==> src/rtl/hilo_div_ctrl.sv <==
// hilo_div_ctrl: sequencer and architectural HI/LO holder for a fixed-latency
// iterative divider.
//
// A DIV request latches rs/rt into op_a/op_b, which drive div_a/div_b for the
// whole operation. The block pulses div_start, counts DIV_LATENCY edges, and
// then captures div_hi/div_lo into hi_out/lo_out with a one-cycle done.
// A divisor of zero never starts the divider. It raises div_zero_exc for one
// cycle and leaves HI/LO unchanged. MTHI/MTLO write HI/LO directly while idle.
//
// Optional build macro HILO_REM_SIGN_FIX_EN: HI is sign-corrected at capture
// so that the remainder takes the sign of the dividend. Without the macro, HI
// is the divider remainder unmodified, and its sign follows the divisor.
//
// Ports:
//   clk, reset                 rising-edge clock, synchronous active-high reset
//   div_req, mthi_we, mtlo_we  control-unit requests, sampled only in IDLE
//   rs_data, rt_data           dividend / MT source, divisor
//   div_start, div_a, div_b    divider start pulse and held operands
//   div_hi, div_lo             divider remainder / quotient
//   busy                       state != IDLE (combinational)
//   done, div_zero_exc         one-cycle completion / divide-by-zero pulses
//   hi_out, lo_out             architectural HI / LO
module hilo_div_ctrl #(
    parameter int DIV_LATENCY = 32
) (
    input  logic        clk,
    input  logic        reset,
    input  logic        div_req,
    input  logic        mthi_we,
    input  logic        mtlo_we,
    input  logic [31:0] rs_data,
    input  logic [31:0] rt_data,
    output logic        div_start,
    output logic [31:0] div_a,
    output logic [31:0] div_b,
    input  logic [31:0] div_hi,
    input  logic [31:0] div_lo,
    output logic        busy,
    output logic        done,
    output logic        div_zero_exc,
    output logic [31:0] hi_out,
    output logic [31:0] lo_out
);

    localparam int CW = (DIV_LATENCY > 2) ? $clog2(DIV_LATENCY) : 1;
    localparam logic [CW-1:0] CNT_INIT = CW'(DIV_LATENCY - 1);

    typedef enum logic [2:0] {
        IDLE    = 3'd0,
        START   = 3'd1,
        WAIT    = 3'd2,
        CAPTURE = 3'd3,
        ZERO    = 3'd4
    } state_t;

    state_t        state, state_n;
    logic [CW-1:0] cnt;
    logic [31:0]   op_a, op_b;
    logic [31:0]   hi_cap;

    // The divider samples B on every iteration, so the operands are fed
    // straight from the latched copies.
    assign div_a = op_a;
    assign div_b = op_b;
    assign busy  = (state != IDLE);

`ifdef HILO_REM_SIGN_FIX_EN
    // The divider gives the remainder the divisor's sign. First recover the
    // magnitude, then apply the dividend's sign.
    logic [31:0] rem_mag;
    always_comb begin
        rem_mag = op_b[31] ? (32'd0 - div_hi) : div_hi;
        hi_cap  = op_a[31] ? (32'd0 - rem_mag) : rem_mag;
    end
`else
    assign hi_cap = div_hi;
`endif

    always_comb begin
        state_n = state;
        case (state)
            IDLE:    if (div_req) state_n = (rt_data == 32'd0) ? ZERO : START;
            START:   state_n = WAIT;
            // The count reaches 1 on edge E(DIV_LATENCY), when the divider
            // writes its final result.
            WAIT:    if (cnt == CW'(1)) state_n = CAPTURE;
            CAPTURE: state_n = IDLE;
            ZERO:    state_n = IDLE;
            default: state_n = IDLE;
        endcase
    end

    always_ff @(posedge clk) begin
        if (reset) begin
            state        <= IDLE;
            cnt          <= '0;
            op_a         <= '0;
            op_b         <= '0;
            hi_out       <= '0;
            lo_out       <= '0;
            div_start    <= 1'b0;
            done         <= 1'b0;
            div_zero_exc <= 1'b0;
        end else begin
            state        <= state_n;
            // Registered pulses are timed so that each one lines up with the
            // state it belongs to.
            div_start    <= (state_n == START);
            done         <= (state == CAPTURE);
            div_zero_exc <= (state == ZERO);
            case (state)
                IDLE: begin
                    if (div_req) begin
                        // A DIV takes priority. A simultaneous MTHI or MTLO
                        // is dropped.
                        op_a <= rs_data;
                        op_b <= rt_data;
                    end else begin
                        if (mthi_we) hi_out <= rs_data;
                        if (mtlo_we) lo_out <= rs_data;
                    end
                end
                START:   cnt <= CNT_INIT;
                WAIT:    cnt <= cnt - CW'(1);
                CAPTURE: begin
                    hi_out <= hi_cap;
                    lo_out <= div_lo;
                end
                default: ;
            endcase
        end
    end

endmodule

==> config.mk <==
export PLATFORM = asap7
export DESIGN_NAME = hilo_div_ctrl
export DESIGN_NICKNAME = d
export VERILOG_FILES = /design/src/rtl/hilo_div_ctrl.sv
export SDC_FILE = /design/constraint.sdc
export NUM_CORES = 1
export LEC_CHECK = 0
export BUFFER_PORTS_ARGS = -buffer_cell BUFx4_ASAP7_75t_R
export CORE_MARGIN = 2.5
export CORE_UTILIZATION = 30
export CORNER = WC
export CTS_CLUSTER_DIAMETER = 50
export DETAILED_ROUTE_END_ITERATION = 6
export HOLD_SLACK_MARGIN = 8.0
export PLACE_DENSITY_LB_ADDON = 0.15
export SYNTH_ARGS = -nofsm -noshare
export SYNTH_HDL_FRONTEND = slang
export SYNTH_SLANG_ARGS = --single-unit
export TNS_END_PERCENT = 30
==> constraint.sdc <==
# times in ps, capacitances in fF
create_clock -name clk -period 390 [get_ports clk]
set_input_delay 97.5 -clock clk [delete_from_list [all_inputs] [get_ports clk]]
set_output_delay 97.5 -clock clk [all_outputs]
set_load 1 [all_outputs]
; Word level (Yosys, flattened, before mapping)
; Index checks and enable logic that the tools add are counted.
[op_classes]
n_addsub = 1
n_mul = 0
n_div = 0
n_lt_le_gt_ge = 0
eq_ne = 9
n_shift = 0
n_mux = 11
n_bitwise = 0
n_reduce_logical = 8
[op_table]
columns = op, n
row1 = 32-bit 2-to-1 mux, 4
row2 = 32-bit one-hot mux with 2 select lines, 2
row3 = 32-bit logical NOT, 1
row4 = 5-bit one-hot mux with 2 select lines, 1
row5 = 3-bit 2-to-1 mux, 3
row6 = 3-bit one-hot mux with 3 select lines, 1
row7 = "3-bit by 1-bit == test with 1-bit output, second input constant", 2
row8 = "3-bit by 2-bit == test with 1-bit output, second input constant", 2
row9 = "2-bit inequality test, second input constant", 3
row10 = 3-bit AND reduction, 2
row11 = "5-bit by 1-bit == test with 1-bit output, second input constant", 1
row12 = "5-bit by 1-bit subtractor with 5-bit output, second input constant", 1
row13 = 2-bit nonzero test, 2
row14 = "3-bit == test, second input constant", 1
row15 = 3-bit logical NOT, 1
row16 = 3-bit nonzero test, 1
row17 = 2-bit AND reduction, 1
[word_totals]
regBits = 139
latch_bits = 0
mem_bits_rw = 0
romBits = 0
output_inout_bits = 132
memories = 0

; Logic depth before layout (Yosys ltp)
; Gate-level depths: netlist (run 1).
[depth]
word_depth = 5
depth_mapped = 7
mapped_depth_nobuf = 4

; Worst setup path before layout (run 1)
; OpenSTA, ideal clock, no wires.
[synth_path]
path_kind = register -> register
start = register state[0]
end = register lo_out[20]
t_arrival_ps = 350.5
path_slack_ps = 12.2
stages_incl_launch_ff = 7
path_buffers = 2
synth_period_minus_slack_ps = 377.8
path_cell_list = DFFHQNx1 -> AND4x1 -> AO31x2 -> BUFx2 -> AO21x1 -> OA211x2 -> BUFx3
[synth_via]
elab_chain_len = 3
word_cells_on_any_way = 7
classes_between = 3 x eq/ne / 1 x mux / 3 x reduce/logical
[synth_lines]
columns = element, line_no
row1 = "start, declared", 56  ; state_t state, state_n;
row2 = "start signal, assigned", 105  ; state <= state_n;
row3 = 3-bit logical NOT or 3-bit by 2-bit == test with 1-bit output (tied branches), 111  ; case (state)
row4 = 2-bit inequality test (no source line) or 2-bit nonzero test (tied branches), -
row5 = 3-bit AND reduction (no source line), -
row6 = "end signal, assigned", 120  ; if (mtlo_we) lo_out <= rs_data;
row7 = "end signal, assigned", 127  ; lo_out <= div_lo;
row8 = "end, declared", 42  ; output logic [31:0] lo_out
; Several ways; a longest one is shown, not always the timed one.
; A chain may end at the register's enable or synchronous reset.

; Worst setup path in the final report (run 1)
[layout_path]
start = register state[1]
end = output busy
[layout_via]
elab_chain_len = 1
[layout_lines]
columns = element, line_no
row1 = 3-bit nonzero test, 65  ; assign busy = (state != IDLE);
row2 = "end, declared", 38  ; output logic busy,
; Every way passes these cells.

==> impl_results.md, run 1 <==
- Crit-path cells: AND3x4, BUFx12f, INVx5, BUFx6f
- Min-Delay Endpoint: state[2]
- Average wire per standard cell: 3.01 um
- Crit path largest cell delay: 108 ps
- Largest net degree at the start of global routing: 39
- Core box area: 354 um2
- Hold Crit Class: in2reg
- Post-Layout Cell Count: 1,179
- Power Dens Cells: 8030 nW/um2
- Die W: 24.1 um
- Htree depth: 4
- Post-synth top cells: AO21x1, INVx1, DFFHQNx1, OA211x2, BUFx2
- Row count: 69
- Crit Path Category: reg2out
- Hold Path Origin: rt_data[26]
- Area Growth Syn to Fin: 24.2%
- Vias: 8,287
- Main synth FF type: DFFHQNx1
- Flops & latches, synth: 139
- RSZ-0062 raised after global routing: yes
- Startpoint Class: register
- # clock sinks: 139
- Tmin final: 439 ps
- Total power: 1.09 mW
- CP Data Required Time: 293 ps
- First-pass GRT wire length: 5050 um
- Flop pwr share: 0.372
- Ant diodes: 0
- R2R cell count: 6
- Gate count after technology mapping: 897
- Synthesized area: 109 um2
- Vias in the first global route: 7,801
- Clock network power share: 0.320
- Routed Antenna Nets: 0
- Vias per std cell: 7.03
- Status: finished with violations
- Worst-path maximum fanout: 2
- Final WL: 3550 um
- Fin crit share: 1.13
- Reg area: 40.6 um2
- Setup Viol. Count Final: 76
- Pre-antenna DRT Iters: 4
- Max-slew headroom: 0.541
- Port bufs: 264
- Yosys Warn Count: 1
- Fillers: 1,752
- Max clock buf depth: 2
- Share of layout cells above drive strength 1: 0.509
- Max-Cap Viols: 0
- GRT Residual Overflow: 0
- Final Skew: 8.34 ps
- Psw: 283 uW
- 1st-iter DRT viols: 161
- Comb power frac: 0.309
- I/O pin count: 265
- Pint: 804 uW
- Slew Viols, Final: 0
- CP Capture Type: primary output
- CTS Root Cell: BUFx4
- FF-to-FF setup slack: -39 ps
- Slew of the pin with the lowest slew margin: 147 ps
- DP Wirelength: 2710 um
- Fraction of registers with async set/reset: 0
- Hold depth: 3
- M2 wire length: 1330 um
- Routed wl M3: 1410 um
- M4 routed WL: 507 um
- CTS Buf Count: 17
- Register area share after synthesis: 0.371
- Slowest CP cell: DFFHQNx3
- Clk slew on worst S/H paths: 23 ps
- Total track usage: 0.0717
- R2r endpoint: div_a[23]
- Fin nets: 1,161
- Largest cells by area after synthesis: DFFHQNx1, AO21x1, OA211x2, BUFx2, OA31x2
- Leak: 1840 nW
- CTS tree: built
- Final Hold Fails: 0
- Post-Syn Nets: 1,030
- Worst-skew pair later-pin latency: 125 ps
- Initial Util: 0.309
- Setup TNS: -1707 ps
- Die Y-Extent: 24.1 um
- CP arrival: 342 ps
- Multi-input gate area: 45.6 um2
- Max Fclk: 2280 MHz
- Failing checks: setup timing
- Full die area: 580 um2
- Bufs and invs on worst path: 3
- Worst hold slack: 25.7 ps
- Post-synth cell types: 28
- Worst VDD drop: 0.00232 V
- RePlAce Congestion: 0.540
- Dominant cell type by area after synthesis: DFFHQNx1
- Syn Area/Cell: 0.122 um2
- Setup WS post-layout: -49.2 ps
- Net Sw Frac: 0.260
- Top-area cell type share of the netlist area: 0.371
- Count leader, synth: AO21x1
- CP top delay family: flip-flops
- Cells after DPL: 1,142
- Fin util: 0.383
- Number of remaining DRC errors: 0
- Worst reg2reg startpoint: state[1]
[area by class of cell]
cell class | instances | area share
clock buffer | 30 | 0.0393
tap | 138 | 0.0297
sequential | 139 | 0.299
multi-input combinational | 410 | 0.336
inverter | 143 | 0.0474
clock inverter | 2 | 0.00107
timing repair buffer | 317 | 0.248
[routing by layer]
layer	part of all wire	vias up	track usage
M1	-	3215	-
M2	0.37	4410	0.144
M3	0.40	517	0.119
M4	0.14	145	0.0559
M5	0.084	0	0.0391
M6	0	0	0
M7	0	-	0
[state kept, by name (all words and copies together) (netlist names)]
signal,cells
state,3
div_zero_exc,1
cnt,5
lo_out,32
done,1
div_a,32
hi_out,32
div_b,32
div_start,1
[how the worst max path moves through the flow]
stage | startpoint | endpoint | depth (start not counted)
CTS | state[1] | busy | 4
global route | state[1] | busy | 4
finish | state[1] | busy | 4
global placement | state[1] | div_b[29] | 4
detailed placement | state[1] | div_b[5] | 4
floorplan | state[0] | lo_out[20] | 6
[power by group through the flow]
stage               clock (mW)  sequential [mW]  combinational [mW]
finish                   0.348            0.405               0.336
global route             0.367            0.406               0.356
CTS                      0.354            0.405               0.340
detailed placement           0            0.416               0.334
global placement             0            0.416               0.334
floorplan                    0            0.415               0.246
[cell usage in the layout, fill, tap and decap left out, drive strengths merged]
cell type	netlist	final
AOI221	1	1
AO21	198	198
AND5	1	1
OR5	6	6
OA211	131	131
OR4	10	10
INV	143	145
AOI211	1	1
BUF	205	347
AND4	5	5
OA31	32	32
NAND3	1	1
DFFHQN	139	139
XOR2	1	1
AND3	8	8
AO31	2	2
AOI21	1	1
AND2	3	3
NOR3	2	2
OR3	3	3
NAND2	4	4
[what timing repair did]
action / in CTS / in global routing
endpoints found under the hold margin: 2 / 0
setup endpoints to repair: 41 / 123
cloned: 0 / 0
pin swaps: 1 / 1
setup buffers: 4 / 0
hold buffers: 1 / 0
gates resized for setup: 13 / 6
[through the flow]
step | cell area (um2) | setup WS [ps]
6_report | 136 | -49.2
5_1_grt | 136 | -66.5
4_1_cts | 135 | -56.5
3_5_place_dp | 129 | -19.2
3_3_place_gp | 129 | -19.7
2_1_floorplan | 109 | 12.2
[worst reg2reg max path: stages, from the launching register on]
cell,delay [ps]
DFFHQNx3,108
AND3x4,53
BUFx12f,28
BUFx2,68
BUFx6f,60
AO21x1,48
OA211x2,53
[cell families after synthesis]
group / Yosys count / share of synthesized area
buffers and inverters: 348 / 0.212
AND/OR/NAND/NOR: 43 / 0.0446
AO/OA/AOI/OAI: 366 / 0.371
flip-flops: 139 / 0.371
XOR/XNOR: 1 / 0.00147
Power figures use the tool's default switching activity.
==> run 2, diff against run 1 <==
Settings changed: SETUP_SLACK_MARGIN set to 40.0.
==> run 2 against run 1 <==
Against the previous run: the flow still finishes with violations (setup timing); count of clock-buffer cells in the layout decreased by 5; critical path type unchanged; setup slack worse by 5.5 ps; global-route usage is 0.44 points higher; power is 6.1% higher; maximum frequency fell by 1.2%; critical endpoint unchanged; combinational power up 17%.
==> impl_results.md, run 2 (synthesis results as in run 1) <==
- CTS Buf Count: 17
- Slew of the pin with the lowest slew margin: 128 ps
- Flop pwr share: 0.354
- Die Y-Extent: 24.1 um
- Clock network power share: 0.306
- Port bufs: 264
- Initial Util: 0.309
- Setup WS post-layout: -54.7 ps
- CP arrival: 347 ps
- Core box area: 354 um2
- Crit Path Category: reg2out
- Routed Antenna Nets: 0
- Area Growth Syn to Fin: 33.5%
- DR top layer: M5
- Setup TNS: -2217 ps
- Psw: 312 uW
- CP Data Required Time: 293 ps
- Htree depth: 4
- Number of remaining DRC errors: 0
- Leak: 2130 nW
- Fillers: 1,804
- Design Area, Final: 146 um2
- DP Wirelength: 2750 um
- Fin nets: 1,186
- Slew Viols, Final: 0
- Vias in the first global route: 7,985
- Max Fclk: 2250 MHz
- Final Skew: 6.30 ps
- Routed wl M3: 1570 um
- Highest-count cells in the layout ignoring fill and taps: AO21x1, DFFHQNx1, BUFx4
- Full die area: 580 um2
- Crit-path cells: AND3x4, BUFx12f, INVx3, BUFx6f
- Total power: 1.16 mW
- Total track usage: 0.0761
- Bufs and invs on worst path: 3
- # clock sinks: 139
- Worst VDD drop: 0.00281 V
- Max-slew headroom: 0.601
- Final Hold Fails: 0
- Power Dens Cells: 7920 nW/um2
- Final WL: 3790 um
- CP top delay family: flip-flops
- RSZ-0062 raised after global routing: yes
- Row count: 69
- Failing checks: setup timing
- Share of layout cells above drive strength 1: 0.584
- Slowest CP cell: DFFHQNx3
- Tmin final: 445 ps
- CP Capture Type: primary output
- Fin crit share: 1.14
- Vias: 8,521
- CTS Root Cell: BUFx4
- Max-Cap Viols: 0
- Die W: 24.1 um
- GRT Residual Overflow: 0
- Worst-path maximum fanout: 2
- Max clock buf depth: 2
- M2 wire length: 1430 um
- Clk slew on worst S/H paths: 23 ps
- RePlAce Congestion: 0.555
- CTS tree: built
- Average wire per standard cell: 3.14 um
- 1st-iter DRT viols: 197
- Worst-skew pair later-pin latency: 126 ps
- Pint: 842 uW
- Net Sw Frac: 0.270
- Startpoint Class: register
- Pre-antenna DRT Iters: 4
- Most common cell after layout, fill and taps aside: AO21x1
- Comb power frac: 0.340
- Status: finished with violations
- First-pass GRT wire length: 5300 um
- Vias per std cell: 7.08
- Post-place instance area: 129 um2
- Crit path largest cell delay: 111 ps
- Setup Viol. Count Final: 127
- Largest net degree at the start of global routing: 47
- Ant diodes: 0
- M4 routed WL: 472 um
- I/O pin count: 265
- Hold Crit Class: in2reg
run 2: changes by cell type in the layout (fill, tap and decap cells not counted):
| cell | delta |
|---|---|
| AND3x1 | -2 |
| AND3x2 | +1 |
| AND3x4 | +1 |
| BUFx12f | +14 |
| BUFx4 | -132 |
| BUFx4f | +56 |
| BUFx5 | -1 |
| BUFx6f | +81 |
| INVx1 | -66 |
| INVx2 | +65 |
| INVx3 | +5 |
| INVx5 | +1 |
| NAND2x2 | +2 |
run 2: worst paths after layout:
| kind | from | to | slack (ps) | cells past startpoint |
|---|---|---|---|---|
| setup / recovery | state[1] | busy | -55 | 4 |
| hold / removal | rt_data[26] | state[2] | 26 | 3 |
| setup reg to reg | state[1] | hi_out[12] | -36 | 8 |
| hold reg to reg | cnt[3] | cnt[3] | 108 | 3 |
run 2: routing by layer:
metal  vias to the layer above  track usage
M1                        3267            -
M2                        4599        0.154
M3                         499        0.130
M4                         156       0.0509
M5                           0       0.0442
M6                           0            0
M7                           -            0
run 2: timing repair:
action                                  in CTS  in global routing
endpoints found under the hold margin        2                  0
pin swaps                                    5                  9
resized for setup                           89                285
setup buffers                               14                  0
cloned                                      12                  4
endpoints found under the setup margin     264                267
hold buffers                                 1                  0
run 2: area by class of cell:
type / count / area, um2 / share of cell area
Sequential cell: 139 / 40.6 / 0.278
Timing Repair Buffer: 340 / 42.3 / 0.290
Multi-Input combinational cell: 412 / 46.0 / 0.315
Inverter: 143 / 7.41 / 0.0508
Clock inverter: 7 / 0.539 / 0.00370
Clock buffer: 25 / 5.02 / 0.0344
Tap cell: 138 / 4.02 / 0.0276
run 2: power by group through the flow:
stage | clock network [mW] | logic, mW | registers (mW)
4_1_cts | 0.360 | 0.370 | 0.405
6_report | 0.354 | 0.393 | 0.409
2_1_floorplan | 0 | 0.247 | 0.415
3_3_place_gp | 0 | 0.331 | 0.416
5_1_grt | 0.373 | 0.414 | 0.410
3_5_place_dp | 0 | 0.331 | 0.416
run 2: tightest hold or removal path: stages:
cell,delay [ps]
BUFx4,29
OR3x1,26
NOR3x1,18
run 2: stage by stage:
step	utilization	setup slack, ps	instances	hold WS (ps)
floorplan	-	19.0	897	92.3
finish	0.412	-54.7	1204	25.6
global placement	0.363	-29.3	1141	112
CTS	0.395	-63.6	1200	20.9
global route	0.412	-72.6	1204	17.9
detailed placement	0.363	-33.8	1141	113
==> run 3, diff against run 2 <==
Settings changed: BUFFER_PORTS_ARGS -buffer_cell BUFx4_ASAP7_75t_R to -buffer_cell BUFx2_ASAP7_75t_R.
==> run 3 against run 2 <==
Against the previous run: worst hold slack worse by 1.7 ps; the flow still finishes with violations (setup timing); sequential share of layout area is 2.7 points higher; highest routed layer unchanged; critical endpoint unchanged; sequential power is 1% lower.
==> impl_results.md, run 3 (synthesis results as in run 1) <==
- 1st-iter DRT viols: 253
- Failing checks: setup timing
- Max Fclk: 2290 MHz
- Clock network power share: 0.298
- Row count: 69
- Worst reg2reg startpoint: state[1]
- Vias: 8,626
- Status: finished with violations
- Pint: 778 uW
- Final Skew: 7.22 ps
- CP Capture Type: primary output
- GRT Residual Overflow: 0
- Die Y-Extent: 24.1 um
- Post-Layout Cell Count: 1,196
- Share of layout cells above drive strength 1: 0.520
- CTS Root Cell: BUFx4
- Ant diodes: 0
- Final Hold Fails: 0
- Crit Path Category: reg2out
- Vias in the first global route: 7,813
- Dpl ws: -15.8 ps
- CP endpoint: busy
- Leak: 1750 nW
- Core box area: 354 um2
- Number of remaining DRC errors: 0
- Die W: 24.1 um
- Routed wl M3: 1540 um
- Setup Viol. Count Final: 107
- Fin crit share: 1.12
- Slew of the pin with the lowest slew margin: 209 ps
- Worst-skew pair later-pin latency: 125 ps
- Total power: 1.06 mW
- Worst-path maximum fanout: 2
- Initial Util: 0.309
- Comb power frac: 0.321
- CP Data Required Time: 293 ps
- Max-Cap Viols: 0
- Routed Antenna Nets: 0
- CTS tree: built
- Port bufs: 264
- I/O pin count: 265
- # clock sinks: 139
- M4 routed WL: 471 um
- M2 wire length: 1450 um
- Max clock buf depth: 2
- Worst VDD drop: 0.00235 V
- RSZ-0062 raised after global routing: yes
- Total track usage: 0.0751
- Fin nets: 1,182
- Crit. Startpoint: state[1]
- Setup WS post-layout: -46.5 ps
- RePlAce Congestion: 0.551
- Flop pwr share: 0.380
- FF-to-FF setup slack: -35 ps
- Setup TNS: -2142 ps
- Htree depth: 4
- CTS Buf Count: 17
- Average wire per standard cell: 3.13 um
- Psw: 285 uW
- Final WL: 3750 um
- R2r endpoint: lo_out[0]
- Area Growth Syn to Fin: 21.7%
- Fillers: 1,814
- First-pass GRT wire length: 5260 um
- Cells after DPL: 1,140
- Clk slew on worst S/H paths: 22 ps
- DP Wirelength: 2710 um
- Slew Viols, Final: 0
- CP arrival: 339 ps
- Highest-count cells in the layout ignoring fill and taps: AO21x1, BUFx2, DFFHQNx1
- R2R cell count: 8
- Vias per std cell: 7.21
- Tmin final: 436 ps
- Max-slew headroom: 0.348
- Startpoint Class: register
- Hold Crit Class: in2reg
- Pre-antenna DRT Iters: 4
- Most common cell after layout, fill and taps aside: AO21x1
- Power Dens Cells: 8000 nW/um2
- Net Sw Frac: 0.267
- Full die area: 580 um2
- Largest net degree at the start of global routing: 40
-- run 3: cell count changes in the layout (fill, tap and decap cells not counted), sizes merged --
cell   delta
INV       -7
NAND2     -2
BUF       +1
-- run 3: what timing repair did --
| item | CTS | global route |
|---|---|---|
| gates resized for setup | 141 | 65 |
| pin swaps | 4 | 3 |
| setup endpoints to repair | 260 | 269 |
| setup buffers | 12 | 3 |
| hold buffers | 1 | 0 |
| hold endpoints to repair | 2 | 0 |
| cloned | 12 | 0 |
-- run 3: final cells by class --
type / count / area [um2] / area share
Timing Repair Buffer: 338 / 31.5 / 0.237
Tap cell: 138 / 4.02 / 0.0302
Clock buffer: 28 / 4.78 / 0.0359
Sequential cell: 139 / 40.6 / 0.305
Multi-Input combinational cell: 410 / 45.7 / 0.344
Inverter: 143 / 6.44 / 0.0484
-- run 3: power by group through the flow --
stage,Combinational (mW),Sequential [mW],Clock [mW]
after floorplan,0.247,0.415,0
after global placement,0.299,0.416,0
after detailed placement,0.299,0.416,0
after CTS,0.338,0.405,0.323
after global routing,0.362,0.406,0.335
final,0.342,0.405,0.318
-- run 3: worst min-delay path by stage --
stage | from | depth (start not counted) | slack, ps | endpoint
after CTS | rs_data[19] | 2 | 16 | div_a[19]
final | rt_data[4] | 2 | 24 | div_b[4]
after global routing | rt_data[6] | 2 | 13 | div_b[6]
after detailed placement | cnt[3] | 3 | 115 | cnt[3]
after floorplan | reset | 1 | 92 | cnt[3]
after global placement | cnt[3] | 3 | 114 | cnt[3]
-- run 3: per-layer routing --
metal	share of wire	GRT usage	vias to the layer above
M4	0.13	0.0487	169
M1	-	-	3253
M2	0.39	0.156	4651
M6	0	0	0
M7	0	0	-
M5	0.078	0.0400	0
M3	0.41	0.128	553
-- run 3: metrics by stage --
stage                     hold WS (ps)   util  instance area [um2]
after global placement             114  0.341                  121
after detailed placement           115  0.341                  121
after global routing              12.5  0.376                  133
after floorplan                   92.3      -                  110
after CTS                         16.3  0.371                  132
final                             23.9  0.376                  133
-- run 3: critical path, stage by stage (launching register included) --
cell and delay (ps):
DFFHQNx3 108, AND3x4 49, BUFx12f 27, INVx3 9, BUFx6f 20
